File: src/rtl/theremin_pkg.sv
// Shared types and elaboration-time helpers for the tone generators.
package theremin_pkg;

    typedef enum logic [1:0] {
        IDLE  = 2'd0,
        ISSUE = 2'd1,
        DRAIN = 2'd2,
        DONE  = 2'd3
    } state_t;

    function automatic int clog2(input int value);
        int r;
        r = 0;
        while ((1 << r) < value) r++;
        return r;
    endfunction

    // round(2^(phase_bits+8) / fsamp); the extra 8 bits are dropped after the freq multiply
    function automatic longint inc_k(input int phase_bits, input int fsamp);
        longint num;
        num = longint'(1) << (phase_bits + 8);
        return (num + longint'(fsamp / 2)) / longint'(fsamp);
    endfunction

    // Quarter-wave entry idx: round(max * sin(pi/2 * (idx + 0.5) / 2^lut_bits)).
    // Taylor series in Q30; the half-step offset makes the mirrored quadrants exact.
    function automatic int qw_sine(input int idx, input int lut_bits, input int sig_bits);
        longint x;
        longint term;
        longint sum;
        longint maxv;
        x = (64'sd3373259426 * longint'(2 * idx + 1)) >>> (lut_bits + 2);
        term = x;
        sum  = x;
        for (int k = 1; k <= 7; k++) begin
            term = (term * x) >>> 30;
            term = (term * x) >>> 30;
            term = -term / longint'((2 * k) * (2 * k + 1));
            sum  = sum + term;
        end
        maxv = (longint'(1) << (sig_bits - 1)) - 1;
        return int'((sum * maxv + (longint'(1) << 29)) >>> 30);
    endfunction

endpackage

File: src/rtl/sine_lut_qw.sv
// Quarter-wave sine lookup: quadrant folding around a magnitude table, one-cycle registered output.
module sine_lut_qw
    import theremin_pkg::*;
#(
    parameter int LUT_BITS = 8,
    parameter int SIG_BITS = 16
)(
    input  logic                       clk,
    input  logic [LUT_BITS+1:0]        i_addr,
    output logic signed [SIG_BITS-1:0] o_sample
);

    localparam int DEPTH = 2 ** LUT_BITS;

    logic [SIG_BITS-2:0]       w_rom [DEPTH];
    logic [1:0]                w_quad;
    logic [LUT_BITS-1:0]       w_idx;
    logic [SIG_BITS-1:0]       w_mag;
    logic signed [SIG_BITS-1:0] r_sample;

    // Table contents are computed at elaboration, so the ROM needs no external file
    for (genvar gi = 0; gi < DEPTH; gi++) begin : g_rom
        localparam int LP_MAG = qw_sine(gi, LUT_BITS, SIG_BITS);
        assign w_rom[gi] = (SIG_BITS-1)'(LP_MAG);
    end

    assign w_quad = i_addr[LUT_BITS+1:LUT_BITS];
    assign w_idx  = w_quad[0] ? ~i_addr[LUT_BITS-1:0] : i_addr[LUT_BITS-1:0];
    assign w_mag  = {1'b0, w_rom[w_idx]};

    always_ff @(posedge clk) begin
        r_sample <= w_quad[1] ? -w_mag : w_mag;
    end

    assign o_sample = r_sample;

endmodule

File: src/rtl/drawbar_synth.sv
// Additive tone generator: N_HARM phase-coherent partials of one fundamental,
// time-multiplexed through a single sine table and summed by one MAC.
module drawbar_synth
    import theremin_pkg::*;
#(
    parameter int F_BITS     = 16,
    parameter int A_BITS     = 4,
    parameter int N_HARM     = 4,
    parameter int SIG_BITS   = 16,
    parameter int PHASE_BITS = 24,
    parameter int LUT_BITS   = 8,
    parameter int FCLK       = 50_000_000,
    parameter int FSAMP      = 192_000
)(
    input  logic                       clk,
    input  logic                       reset_n,
    input  logic [F_BITS-1:0]          freq,
    input  logic [N_HARM*A_BITS-1:0]   amp,
    output logic signed [SIG_BITS-1:0] out,
    output logic                       out_valid
);

    localparam int DIV    = FCLK / FSAMP;
    localparam int PW     = (clog2(DIV) > 0) ? clog2(DIV) : 1;
    localparam int NH_LOG = clog2(N_HARM);
    localparam int HB     = (NH_LOG > 0) ? NH_LOG : 1;
    localparam int SHIFT  = A_BITS + NH_LOG;
    localparam int ACC_W  = SIG_BITS + SHIFT;
    localparam int PROD_W = F_BITS + 16;
    localparam logic [15:0] INC_K = 16'(inc_k(PHASE_BITS, FSAMP));

    if (DIV < N_HARM + 4) begin : g_rate_check
        $error("drawbar_synth: FCLK/FSAMP must be at least N_HARM+4");
    end

    state_t                     r_state, w_state_next;
    logic [HB-1:0]              r_h, w_h_next;
    logic                       r_drain, w_drain_next;
    logic [PW-1:0]              r_presc;
    logic                       r_tick;
    logic [PHASE_BITS-1:0]      r_inc;
    logic [PHASE_BITS-1:0]      r_phase;
    logic [N_HARM*A_BITS-1:0]   r_amp_q;
    logic signed [ACC_W-1:0]    r_acc;
    logic                       r_mac_en;
    logic [HB-1:0]              r_mac_h;
    logic signed [SIG_BITS-1:0] r_out;
    logic                       r_out_valid;

    logic [PHASE_BITS-1:0]      w_mult;
    logic [LUT_BITS+1:0]        w_lut_addr;
    logic signed [SIG_BITS-1:0] w_sine;
    logic [A_BITS-1:0]          w_amp_arr [N_HARM];
    logic signed [ACC_W-1:0]    w_sine_ext;
    logic signed [ACC_W-1:0]    w_amp_ext;
    logic signed [ACC_W-1:0]    w_term;

    // Partial h reads the table at phase*(h+1); no per-partial state keeps them coherent
    assign w_mult     = PHASE_BITS'(r_h) + PHASE_BITS'(1);
    assign w_lut_addr = (LUT_BITS+2)'((r_phase * w_mult) >> (PHASE_BITS - LUT_BITS - 2));

    sine_lut_qw #(
        .LUT_BITS (LUT_BITS),
        .SIG_BITS (SIG_BITS)
    ) u_lut (
        .clk      (clk),
        .i_addr   (w_lut_addr),
        .o_sample (w_sine)
    );

    for (genvar gi = 0; gi < N_HARM; gi++) begin : g_amp
        assign w_amp_arr[gi] = r_amp_q[gi*A_BITS +: A_BITS];
    end

    assign w_sine_ext = ACC_W'(w_sine);
    assign w_amp_ext  = $signed(ACC_W'(w_amp_arr[r_mac_h]));
    assign w_term     = w_sine_ext * w_amp_ext;

    always_ff @(posedge clk) begin
        if (!reset_n) begin
            r_state <= IDLE;
            r_h     <= '0;
            r_drain <= 1'b0;
        end else begin
            r_state <= w_state_next;
            r_h     <= w_h_next;
            r_drain <= w_drain_next;
        end
    end

    always_comb begin
        w_state_next = r_state;
        w_h_next     = r_h;
        w_drain_next = r_drain;
        case (r_state)
            IDLE: begin
                if (r_tick) begin
                    w_state_next = ISSUE;
                    w_h_next     = '0;
                end
            end
            ISSUE: begin
                if (r_h == HB'(N_HARM - 1)) begin
                    w_state_next = DRAIN;
                    w_drain_next = 1'b0;
                end else begin
                    w_h_next = r_h + HB'(1);
                end
            end
            DRAIN: begin
                if (r_drain) w_state_next = DONE;
                else         w_drain_next = 1'b1;
            end
            DONE:    w_state_next = IDLE;
            default: w_state_next = IDLE;
        endcase
    end

    always_ff @(posedge clk) begin
        if (!reset_n) begin
            r_presc     <= '0;
            r_tick      <= 1'b0;
            r_inc       <= '0;
            r_phase     <= '0;
            r_amp_q     <= '0;
            r_acc       <= '0;
            r_mac_en    <= 1'b0;
            r_mac_h     <= '0;
            r_out       <= '0;
            r_out_valid <= 1'b0;
        end else begin
            r_presc     <= (r_presc == PW'(DIV - 1)) ? '0 : r_presc + PW'(1);
            r_tick      <= (r_presc == PW'(DIV - 1));
            r_inc       <= PHASE_BITS'((PROD_W'(freq) * PROD_W'(INC_K)) >> 8);
            r_mac_en    <= (r_state == ISSUE);
            r_mac_h     <= r_h;
            r_out_valid <= (r_state == DONE);
            if (r_tick) begin
                r_phase <= r_phase + r_inc;
                r_amp_q <= amp;
                r_acc   <= '0;
            end else if (r_mac_en) begin
                r_acc <= r_acc + w_term;
            end
            // The shift divides by the worst-case gain, so the result always fits
            if (r_state == DONE) r_out <= SIG_BITS'(r_acc >>> SHIFT);
        end
    end

    assign out       = r_out;
    assign out_valid = r_out_valid;

endmodule
File: config.mk
export PLATFORM = ihp-sg13g2
export DESIGN_NAME = drawbar_synth
export DESIGN_NICKNAME = d
export VERILOG_FILES = /design/src/rtl/theremin_pkg.sv /design/src/rtl/sine_lut_qw.sv /design/src/rtl/drawbar_synth.sv
export SDC_FILE = /design/constraint.sdc
export NUM_CORES = 1
export LEC_CHECK = 0
export ABC_CLOCK_PERIOD_IN_PS = 4630
export BUFFER_PORTS_ARGS = -buffer_cell sg13g2_buf_2
export CAP_MARGIN = 10
export CORE_ASPECT_RATIO = 0.7
export CORE_MARGIN = 24
export CORE_UTILIZATION = 71
export DETAILED_ROUTE_END_ITERATION = 8
export PLACE_DENSITY = 0.88
export SLEW_MARGIN = 20
export SYNTH_ARGS = -nofsm -noshare
export SYNTH_HDL_FRONTEND = slang
export SYNTH_SLANG_ARGS = --single-unit
File: constraint.sdc
create_clock -name clk -period 4.63 [get_ports clk]
set_input_delay 0 -clock clk [delete_from_list [all_inputs] [get_ports clk]]
set_output_delay 0 -clock clk [all_outputs]
set_load 0.01 [all_outputs]
Yosys cells after proc, flatten, opt, wreduce, memory -nomap -nowiden
Memories as Yosys holds them, arrays and structs flattened. Cells that the tools add are included.

Reductions and logical operators: 8. Eq/ne operators: 9. Bitwise operators: 4. Multiply operators: 3. Muxes and demuxes: 16. Order comparisons: 2. Add/subtract/negate cells: 6.

Operators by type and width (count): two-way mux 15 bit (3); multiplier 16 x 14 -> 30 bit (second input constant) (1); adder 24 bit (1); multiplier 24 x 3 -> 24 bit (1); adder 22 x 21 -> 22 bit (1); multiplier 16 x 5 -> 21 bit (1); negator 15 -> 16 bit (1); two-way mux 2 bit (5); adder 9 x 1 -> 9 bit (second input constant) (1); == test 9 bit (second input constant) (1); >= comparator 9 bit (second input constant) (1); NOT 8 -> 9 bit (1); binary-select mux 4 bit (select 2 bit) (1); two-way mux 4 bit (2); two-way mux 8 bit (1); inequality test 2 bit (second input constant) (4); NOT 8 bit (1); case mux 2 bit (4 select lines) (1); == test 2 bit (second input constant) (3); AND reduction 3 bit (2); case mux 2 bit (2 select lines) (1); nonzero test 2 bit (2); OR reduction 2 bit (2); adder 2 x 1 -> 3 bit (second input constant) (1); 9 further kinds (9).

Bits in registers: 137. Output and inout bits: 17. Bits in read-only memories: 3840. Input port bits: 34. Memories: 1. Word-level logic and storage cells: 65.

Memories: (no name shown) (depth 256, width 15, read ports 1, clocked after Yosys merged registers in 0, wr ports 0, RTL line sine_lut_qw.sv:29) `assign w_mag = {1'b0, w_rom[w_idx]};`.

Longest topological paths before layout
Gate-level depths: netlist (run 1).

Depth after elaboration: 10. Depth in mapped cells: 29. Depth with buffers taken out: 20.

Modules after synthesis
From an unflattened synthesis (run 1), not the netlist that was laid out.

Cells, all modules: 4445. Area total of the unflattened synthesis: 49406.8 um2.

By module, submodules not included: drawbar_synth (cells each 3014, area an instance 34223.4 um2, times used 1, seq. area each 5878.7 um2); sine_lut_qw (cells each 1431, area an instance 15183.3 um2, times used 1, seq. area each 783.8 um2).

Worst setup path before layout (run 1)
OpenSTA, ideal clock, no wires.

Kind: register to register. Start: register r_h[0]. End: register u_lut.r_sample[7] (netlist: u_lut.o_sample[7]). Arrival time: 3.054 ns. Library setup time: 0.126 ns. Slack: 1.450 ns. Data required time: 4.504 ns. Stages on the path, launching flop included: 29. Clock period less this slack: 3.180 ns. Path buffers: 8. Cells stage by stage: dfrbpq_1 buf_8 nand2b_1 buf_4 nor3_1 o21ai_1 a21o_1 a221oi_1 o21ai_1 a21o_1 buf_2 a221oi_1 or3_1 buf_2 buf_4 nand2_1 buf_4 buf_4 o21ai_1 a21oi_1 or4_1 a221oi_1 a22oi_1 a22oi_1 nand3b_1 buf_1 nor3_1 a21oi_1 xor2_1.

Word-level cells in the longest chain between the ends: 10.

Ends and longest elaborated chain: from (decl) (RTL line drawbar_synth.sv:37) `logic [HB-1:0] r_h, w_h_next;`; from (signal assigned) (RTL line drawbar_synth.sv:86) `r_h <= w_h_next;`; adder 2 x 1 -> 3 bit (*) (RTL line drawbar_synth.sv:59) `assign w_mult = PHASE_BITS'(r_h) + PHASE_BITS'(1);`; multiplier 24 x 3 -> 24 bit (*) (RTL line drawbar_synth.sv:60) `assign w_lut_addr = (LUT_BITS+2)'((r_phase * w_mult) >> (PHASE_BITS - LUT_BITS - 2));`; NOT 8 bit (RTL line sine_lut_qw.sv:28) `assign w_idx = w_quad[0] ? ~i_addr[LUT_BITS-1:0] : i_addr[LUT_BITS-1:0];`; two-way mux 8 bit (RTL line sine_lut_qw.sv:28); NOT 8 -> 9 bit (implied by the code) (RTL line sine_lut_qw.sv:29); memory read (256 x 15 bit); two-way mux 15 bit (implied by the code) (2 in a row) (RTL line sine_lut_qw.sv:29); negator 15 -> 16 bit (RTL line sine_lut_qw.sv:32) `r_sample <= w_quad[1] ? -w_mag : w_mag;`; two-way mux 15 bit (*) (RTL line sine_lut_qw.sv:32); to (signal assigned) (RTL line sine_lut_qw.sv:32); to (decl) (RTL line sine_lut_qw.sv:19) `logic signed [SIG_BITS-1:0] r_sample;`.

Every way passes the cells marked *; elsewhere a longest branch is shown, timed or not. The select of a mux whose other input is x is not followed. A chain may end at the register's enable or synchronous reset.

Final worst setup path (run 1)
Same ends and word-level chain as after synthesis.

==> results of run 1 <==
-- flip-flops by register name, indices dropped and copies added, names as in the netlist --
| signal | count |
|---|---|
| r_inc | 23 |
| r_mac_en | 1 |
| r_phase | 24 |
| out_valid | 1 |
| r_h | 2 |
| r_drain | 1 |
| out | 16 |
| r_mac_h | 2 |
| r_amp_q | 16 |
| r_state | 2 |
| r_presc | 9 |
| r_tick | 1 |
| u_lut.o_sample | 16 |
| r_acc | 22 |
-- layout make-up --
type,instances,area [um^2],area share
clock buffer,49,2220,0.0444
clock inverter,8,43.5,0.000869
inverter,104,568,0.0113
multi-input combinational,3513,35000,0.698
sequential,136,6660,0.133
tie,136,987,0.0197
timing repair buffer,585,4650,0.0928
-- worst max-delay path by stage --
stage	from	end	slack, ns	cells past startpoint
6_report	r_h[0]$_SDFFE_PN0P_	u_lut.o_sample[7]$_DFF_P_	0.008	23
5_1_grt	r_h[0]$_SDFFE_PN0P_	u_lut.o_sample[7]$_DFF_P_	0.002	24
3_3_place_gp	r_h[0]$_SDFFE_PN0P_	u_lut.o_sample[7]$_DFF_P_	0.39	22
2_1_floorplan	r_h[0]$_SDFFE_PN0P_	u_lut.o_sample[7]$_DFF_P_	1.45	28
3_5_place_dp	r_h[0]$_SDFFE_PN0P_	u_lut.o_sample[7]$_DFF_P_	0.24	22
4_1_cts	r_h[0]$_SDFFE_PN0P_	u_lut.o_sample[7]$_DFF_P_	0.09	22
-- power groups by stage --
stage               Sequential [mW]  Combinational (mW)  Clock [mW]
floorplan                      1.75                2.24           0
global placement               1.79                2.57           0
detailed placement             1.79                2.67           0
CTS                            1.79                2.71        2.10
global route                   1.80                3.05        2.17
finish                         1.79                2.79        2.12
-- timing repair --
| item | in CTS | in global routing |
|---|---|---|
| endpoints found under the setup margin | 0 | 4 |
| gates resized for setup | 0 | 3 |
| setup buffers | 0 | 1 |
| hold buffers | 17 | 0 |
| endpoints found under the hold margin | 20 | 0 |
-- cell usage after synthesis, types with 16 or more instances --
library cell    n  share of area
a21o_1        107          0.028
a21oi_1       429          0.082
a221oi_1      148          0.045
a22oi_1       147          0.033
and2_1        103          0.020
and3_1         31         0.0082
and4_1         16         0.0049
buf_1         340          0.052
buf_2         190          0.036
buf_4          56          0.017
buf_8          21          0.010
dfrbpq_1      136           0.14
inv_1         103          0.012
mux2_1         36          0.014
nand2_1       489          0.074
nand2b_1       61          0.012
nand3_1       173          0.033
nand4_1        52          0.012
nor2_1        456          0.069
nor2b_1        55          0.010
nor3_1        106          0.020
nor4_1         39         0.0089
o21ai_1       556           0.11
or2_1          54          0.010
or3_1          21         0.0056
xnor2_1       280          0.085
xor2_1        113          0.034
-- stage by stage --
step,cells,hold WS [ns]
after floorplan,4497,0.106
after global placement,4456,0.182
after detailed placement,4456,0.186
after CTS,4530,0.114
after global routing,4531,0.148
final,4531,0.145
-- placed cells by master (no fill, tap or decap), types with 105 or more instances in the layout --
master	n
tiehi	136
nand3_1	173
o21ai_1	556
inv_1	111
buf_1	468
xor2_1	113
a21oi_1	429
nor2_1	456
nor3_1	105
nand2_1	488
a21o_1	107
a221oi_1	148
a22oi_1	147
dfrbpq_1	136
xnor2_1	280
-- worst max-delay path, delay by kind of cell (launching register included) --
family | cells | cell delay (ns)
DFF | 1 | 0.22
xor gates and xnor gates | 1 | 0.13
AOI/OAI and AO/OA | 6 | 0.99
buffers and inverters | 7 | 1.27
and+or+nand+nor | 9 | 1.86
-- kinds of logic after synthesis --
kind of cell / synth area share
compound gates: 0.295
simple gates: 0.297
xor+xnor: 0.120
mux: 0.0209
buf+inv: 0.128
other cells: 0.000152
flops: 0.140
-- per-layer routing --
| layer | part of all wire | routed length (um) | track usage | vias up |
|---|---|---|---|---|
| Metal4 | 0.15 | 21700 | 0.0363 | 1212 |
| Metal3 | 0.41 | 60000 | 0.307 | 3784 |
| Metal2 | 0.35 | 51100 | 0.398 | 15100 |
| Metal5 | 0.098 | 14400 | 0.0496 | - |
| Metal1 | - | - | - | 15300 |
==> impl_metrics.toml, run 1 <==
[status]
status = "complete, but fails checks"
violations = "max-fanout violations"

[global_route]
grt_pass1_wl_mm = 221
antenna_found_initial = 0
grt_usage = 0.196
grt_max_degree = 17
grt_overflow = 0
grt_pass1_vias = 32800

[cts]
clk_latency_ns = 0.30
cts_root_buffer = "buf_16"
clk_pin_slew_worst_paths_ns = 0.02
numCtsBuffers = 49
h-tree-depth = 5
cts_tree = "built"
clockBufferDepth = 3
clock_sinks = 136

[setup_path]
rrSetupSlack_ns = 0.008
reg2reg_to = "u_lut.o_sample[7]$_DFF_P_"
crit_chain = "buf_1, buf_1, buf_1, buf_1, nor4_1, a21oi_1, o21ai_1, nand3_1, a21oi_1, or3_1, nand2_2, buf_2, buf_1, nor2_1, buf_1, nor2_1, nor4_1, a221oi_1, and4_1, a221oi_1, nor3_2, a21oi_1, xor2_1"
crit_path_start_kind = "flip-flop"
cp.arrival_ns = 4.78
r2r_start = "r_h[0]$_SDFFE_PN0P_"
cp_max_fo = 8
rr_worst_depth = 23
cpPeakStageDelay_ns = 0.34
cp-end-kind = "flip-flop"
crit_required_ns = 4.79
crit_slowest_cell = "nor2_1"
worstSetupPathType = "reg2reg"
cp_common_cell = "buf_1"

[run]
maxCapViolCount = 0

[floorplan]
rows = 56
tapCellCount = 0
design.portCount = 51
fp.dieArea_um2 = 94800
die_h_um = 265
die_width_um = 358
core_area_um2 = 65500
start_util = 0.728

[power]
p_leak_nw = 1260
p_comb_frac = 0.417
p_switching_mw = 2.38
ir_drop_mv = 6.98
power.total_mw = 6.70
intPower_mw = 4.32
pwr_density_cell_nw_per_um2 = 134
seq_power_share = 0.267
pwr-share-clk = 0.316
p_sw_frac = 0.355

[placed_design]
gp_congestion = 0.896
portBuffers = 50
place_area_um2 = 47500
dp_hpwl_mm = 110
dpl_worst_slack_ns = 0.240

[logic_synthesis]
synth_ff_type = "dfrbpq_1"
yosysWarnings = 1
ys_seq_area_frac = 0.140
syn_inst = 4362
synth_area_um2 = 47700
syn_area_per_cell_um2 = 10.9
ys_ff_latch = 136
ys_types = 39

[final_layout]
final_design_area_no_fill_um2 = 50100
fin_nets = 4559
drive_above_1_share = 0.0366
num_antenna_cells = 0
fin_util = 0.764
areaGrowthSynthToFinish_pct = 4.95
n_fill_cell = 3028

[min_path]
hold-path-endpoint = "r_inc[22]$_SDFF_PN0_"
hold_start = "freq[14]"
min_path_type = "in2reg"
holdPathStages = 4

[timing]
tightest_slew_ns = 0.604
setup_viol = 0
maxSlewHeadroom = 0.759
grt_setup_unrepaired = "false"
drv_fanout = 1
fin_crit_sh = 0.998
clock.fmax_mhz = 216
tns_ns = 0
clock_skew_ns = 0.0175
period_needed_ns = 4.62
slew_violations = 0
fin_ws_ns = 0.00760
final-hold-violation-count = 0

[detailed_routing]
routedWlPerCell_um = 32.5
drc = 0
route.antenna.remaining_nets = 0
routed_wl_mm = 147
dr.pass1.iters = 6
drt_iter0_drc = 5008
vias = 35400
via_per_inst = 7.81
(Power assumes the default switching activity.)
==> run 2: changes to the inputs <==
--- a/config.mk
+++ b/config.mk
@@ -8,11 +8,13 @@
 export ABC_CLOCK_PERIOD_IN_PS = 4630
 export BUFFER_PORTS_ARGS = -buffer_cell sg13g2_buf_2
 export CAP_MARGIN = 10
+export CELL_PAD_IN_SITES_DETAIL_PLACEMENT = 1
+export CELL_PAD_IN_SITES_GLOBAL_PLACEMENT = 1
 export CORE_ASPECT_RATIO = 0.7
 export CORE_MARGIN = 24
-export CORE_UTILIZATION = 71
+export CORE_UTILIZATION = 54
 export DETAILED_ROUTE_END_ITERATION = 8
-export PLACE_DENSITY = 0.88
+export PLACE_DENSITY_LB_ADDON = 0.1
 export SLEW_MARGIN = 20
 export SYNTH_ARGS = -nofsm -noshare
 export SYNTH_HDL_FRONTEND = slang
==> impl_metrics.toml, run 2 (synthesis results as in run 1) <==
[global_route]
grt_usage = 0.178
grt_overflow = 0
grt_pass1_wl_mm = 250
grt_max_degree = 17
grt_pass1_vias = 33400
antenna_found_initial = 0

[timing]
final-hold-violation-count = 0
clock_skew_ns = 0.0164
fin_crit_sh = 0.979
grt_setup_unrepaired = "false"
tns_ns = 0
drv_fanout = 1
setup_viol = 0
tightest_slew_ns = 0.693
clock.fmax_mhz = 221
maxSlewHeadroom = 0.724
slew_violations = 0
hold_slack_ns = 0.100
fin_ws_ns = 0.0993
period_needed_ns = 4.53

[final_layout]
final_common_cell = "o21ai_1"
num_antenna_cells = 0
final_design_area_no_fill_um2 = 50400
n_fill_cell = 6921
fin_util = 0.577
areaGrowthSynthToFinish_pct = 5.53
largest_registers = "r_phase (24), r_inc (23), r_acc (22)"
largest_reg_flops = 24
drive_above_1_share = 0.0391
final_cell_mix = "556 x o21ai_1, 488 x nand2_1, 481 x buf_1"
finalNonFillerCells = 4557
fin_nets = 4585
top_register = "r_phase"

[floorplan]
die_h_um = 297
die_width_um = 403
core_area_um2 = 87300
design.portCount = 51
fp.dieArea_um2 = 120000
tapCellCount = 0
rows = 65
start_util = 0.547

[setup_path]
startpoint = "r_h[0]$_SDFFE_PN0P_"
cpPeakStageDelay_ns = 0.25
cp_max_fo = 8
crit_path_start_kind = "flip-flop"
r2r_start = "r_h[0]$_SDFFE_PN0P_"
rr_worst_depth = 26
crit_required_ns = 4.79
cp-end-kind = "flip-flop"
rrSetupSlack_ns = 0.1
crit_slowest_cell = "dfrbpq_1"
worstSetupPathType = "reg2reg"
reg2reg_to = "u_lut.o_sample[6]$_DFF_P_"
cp.arrival_ns = 4.69

[detailed_routing]
vias = 34000
route.antenna.remaining_nets = 0
via_per_inst = 7.46
drt_iter0_drc = 3637
dr.pass1.iters = 5
routed_wl_mm = 170
drc = 0
routedWlPerCell_um = 37.3

[cts]
clock_sinks = 136
clk_latency_ns = 0.31
cts_tree = "built"
clockBufferDepth = 3
numCtsBuffers = 49
clk_pin_slew_worst_paths_ns = 0.02
cts_root_buffer = "buf_16"
h-tree-depth = 5

[placed_design]
dp_hpwl_mm = 137
place_area_um2 = 47700
place_inst = 4474
gp_congestion = 0.785
dpl_worst_slack_ns = 0.210
portBuffers = 50

[power]
ir_drop_mv = 10.8
p_leak_nw = 2000
pwr_density_cell_nw_per_um2 = 133
power.total_mw = 6.72

[min_path]
hold-path-endpoint = "r_inc[22]$_SDFF_PN0_"
holdPathStages = 4
min_path_type = "in2reg"
hold_start = "freq[15]"

[run]
maxCapViolCount = 0

[status]
violations = "max-fanout violations"
status = "complete, but fails checks"
==> run 2: changes by cell type in the layout (fill, tap and decap cells not counted) <==
| cell | before | now |
|---|---|---|
| buf_1 | 468 | 481 |
| buf_2 | 89 | 97 |
| buf_4 | 10 | 9 |
| buf_8 | 1 | 3 |
| dlygate4sd3_1 | 17 | 21 |
| nor2_1 | 456 | 453 |
| nor2_2 | 2 | 5 |
==> run 2: final cells by class <==
| cell class | instances | area [um^2] | share of cell area |
|---|---|---|---|
| multi-input combinational | 3513 | 35000 | 0.694 |
| sequential | 136 | 6660 | 0.132 |
| timing repair buffer | 611 | 4920 | 0.0976 |
| clock buffer | 49 | 2220 | 0.0441 |
| tie | 136 | 987 | 0.0196 |
| inverter | 104 | 568 | 0.0113 |
| clock inverter | 8 | 43.5 | 0.000864 |
==> run 2: how the worst max path moves through the flow <==
stage	endpoint	slack, ns	cells after the start
after CTS	u_lut.o_sample[6]$_DFF_P_	0.07	24
final	u_lut.o_sample[6]$_DFF_P_	0.1	26
after global routing	r_acc[20]$_SDFFE_PP0P_	0.02	21
after global placement	u_lut.o_sample[7]$_DFF_P_	0.29	24
after floorplan	u_lut.o_sample[7]$_DFF_P_	1.45	28
after detailed placement	u_lut.o_sample[7]$_DFF_P_	0.21	24
==> run 2: routing by layer <==
layer   track usage  wire length, um
Metal5       0.0267             9240
Metal4       0.0310            19700
Metal3        0.291            74800
Metal2        0.371            66100
==> run 2: power by group <==
part	total, mW	switching, mW	internal (mW)
Combinational	2.82	1.77	1.05
Clock	2.11	0.569	1.54
Sequential	1.79	0.0587	1.73
==> run 2: timing repair <==
item,4_1_cts,5_1_grt
setup endpoints to repair,0,5
gates resized for setup,0,5
hold endpoints to repair,16,0
hold buffers,21,0
setup buffers,0,5
==> run 2: critical path: cells and delay by family, from the launching register on <==
kind                   cells  cell delay, ns
AO/OA/AOI/OAI             11            1.54
flip-flops                 1            0.25
buffers and inverters      6            1.14
AND/OR/NAND/NOR            7            1.14
XOR/XNOR                   2            0.32
==> run 3: changes to the inputs <==
--- a/config.mk
+++ b/config.mk
@@ -12,9 +12,9 @@
 export CELL_PAD_IN_SITES_GLOBAL_PLACEMENT = 1
 export CORE_ASPECT_RATIO = 0.7
 export CORE_MARGIN = 24
-export CORE_UTILIZATION = 54
+export CORE_UTILIZATION = 27
 export DETAILED_ROUTE_END_ITERATION = 8
-export PLACE_DENSITY_LB_ADDON = 0.1
+export PLACE_DENSITY = 0.58
 export SLEW_MARGIN = 20
 export SYNTH_ARGS = -nofsm -noshare
 export SYNTH_HDL_FRONTEND = slang
==> impl_metrics.toml, run 3 (synthesis results as in run 1) <==
[status]
status = "complete, but fails checks"
violations = "max-fanout violations"

[timing]
drv_fanout = 1
clock_skew_ns = 0.0269
fin_crit_sh = 0.973
tns_ns = 0
clock.fmax_mhz = 222
tightest_slew_ns = 0.719
slew_violations = 0
period_needed_ns = 4.51
grt_setup_unrepaired = "false"
final-hold-violation-count = 0
hold_slack_ns = 0.275
fin_ws_ns = 0.123
maxSlewHeadroom = 0.713
setup_viol = 0

[setup_path]
r2r_start = "r_h[0]$_SDFFE_PN0P_"
cp_max_fo = 8
cp-end-kind = "flip-flop"
crit_path_start_kind = "flip-flop"
rr_worst_depth = 25
crit_slowest_cell = "a221oi_1"
rrSetupSlack_ns = 0.12
reg2reg_to = "u_lut.o_sample[7]$_DFF_P_"
cpPeakStageDelay_ns = 0.45
cp.arrival_ns = 4.69
crit_required_ns = 4.81
worstSetupPathType = "reg2reg"
cp_common_cell = "buf_1"

[floorplan]
start_util = 0.273
design.portCount = 51
tapCellCount = 0
core_area_um2 = 175000
rows = 92
fp.dieArea_um2 = 220000
die_h_um = 400
die_width_um = 551

[power]
p_comb_frac = 0.411
p_switching_mw = 2.23
intPower_mw = 4.32
p_leak_nw = 7450
power.total_mw = 6.56
pwr_density_cell_nw_per_um2 = 129
ir_drop_mv = 4.95
pwr-share-clk = 0.318
p_sw_frac = 0.340
seq_power_share = 0.271

[global_route]
use_metal2 = 0.184
grt_max_degree = 17
use_metal4 = 0.00706
grt.busiest_layer = "Metal3"
grt_overflow = 0
grt_usage = 0.101
grt_pass1_wl_mm = 256
antenna_found_initial = 0
grt_pass1_vias = 33700
grt_use_metal3 = 0.190

[final_layout]
final_design_area_no_fill_um2 = 50800
top_register = "r_phase"
largest_registers = "r_phase (24), r_inc (23), r_acc (22)"
finalNonFillerCells = 4603
num_antenna_cells = 0
n_fill_cell = 13800
final_cell_mix = "556 x o21ai_1, 502 x buf_1, 486 x nand2_1"
fin_nets = 4631
areaGrowthSynthToFinish_pct = 6.39
largest_reg_flops = 24
final_common_cell = "o21ai_1"
drive_above_1_share = 0.0461
fin_util = 0.291

[placed_design]
portBuffers = 50
place_area_um2 = 48200
place_inst = 4525
gp_congestion = 0.765
dpl_worst_slack_ns = 0.150
dp_hpwl_mm = 148

[cts]
clock_sinks = 136
cts_tree = "built"
clk_latency_ns = 0.31
numCtsBuffers = 49
clockBufferDepth = 3
h-tree-depth = 5
cts_root_buffer = "buf_16"
clk_pin_slew_worst_paths_ns = 0.02

[min_path]
hold-path-endpoint = "r_amp_q[14]$_SDFFE_PN0P_"
hold_start = "amp[14]"
min_path_type = "in2reg"
holdPathStages = 4

[detailed_routing]
route.antenna.remaining_nets = 0
drt_iter0_drc = 2608
via_per_inst = 7.10
dr.pass1.iters = 5
vias = 32700
routed_wl_mm = 178
drc = 0
routedWlPerCell_um = 38.6

[run]
maxCapViolCount = 0
-- run 3: cell count changes in the layout (fill, tap and decap cells not counted), moves of 4 or more --
cell,delta
buf_1,+21
buf_8,+4
buf_4,-4
dlygate4sd3_1,-4
buf_2,+29
-- run 3: layout make-up --
class / count / area, um^2 / area share
timing repair buffer: 657 / 5300 / 0.104
sequential: 136 / 6660 / 0.131
tie: 136 / 987 / 0.0194
clock inverter: 8 / 43.5 / 0.000857
clock buffer: 49 / 2220 / 0.0438
inverter: 104 / 568 / 0.0112
multi-input combinational: 3513 / 35000 / 0.689
-- run 3: worst max path at each step --
stage,from,to,slack [ns],depth (start not counted)
after floorplan,r_h[0]$_SDFFE_PN0P_,u_lut.o_sample[7]$_DFF_P_,1.45,28
after global placement,r_h[0]$_SDFFE_PN0P_,u_lut.o_sample[7]$_DFF_P_,0.17,25
after CTS,r_h[0]$_SDFFE_PN0P_,u_lut.o_sample[7]$_DFF_P_,0.17,24
final,r_h[0]$_SDFFE_PN0P_,u_lut.o_sample[7]$_DFF_P_,0.12,25
after global routing,r_h[0]$_SDFFE_PN0P_,u_lut.o_sample[8]$_DFF_P_,0.01,24
after detailed placement,r_h[0]$_SDFFE_PN0P_,u_lut.o_sample[7]$_DFF_P_,0.15,24
-- run 3: power by group through the flow --
stage	logic [mW]	clock network, mW	registers [mW]
global placement	2.60	0	1.79
detailed placement	2.66	0	1.79
finish	2.69	2.08	1.78
floorplan	2.24	0	1.75
global route	3.01	2.17	1.79
CTS	2.68	2.11	1.78
-- run 3: layer usage --
layer | routed length, um | vias up
Metal5 | 11000 | -
Metal4 | 11300 | 463
Metal2 | 66200 | 15200
Metal3 | 89100 | 1595
Metal1 | - | 15400
-- run 3: critical path: cells and delay by family (launching register included) --
kind | cells | cell delay [ns]
compound gates | 8 | 1.48
xor+xnor | 2 | 0.24
buf+inv | 7 | 1.29
flops | 1 | 0.22
simple gates | 8 | 1.19
-- run 3: what timing repair did --
action | 4_1_cts | 5_1_grt
hold buffers | 17 | 0
endpoints found under the hold margin | 17 | 0
gates resized for setup | 0 | 11
setup buffers | 0 | 4
setup endpoints to repair | 0 | 5
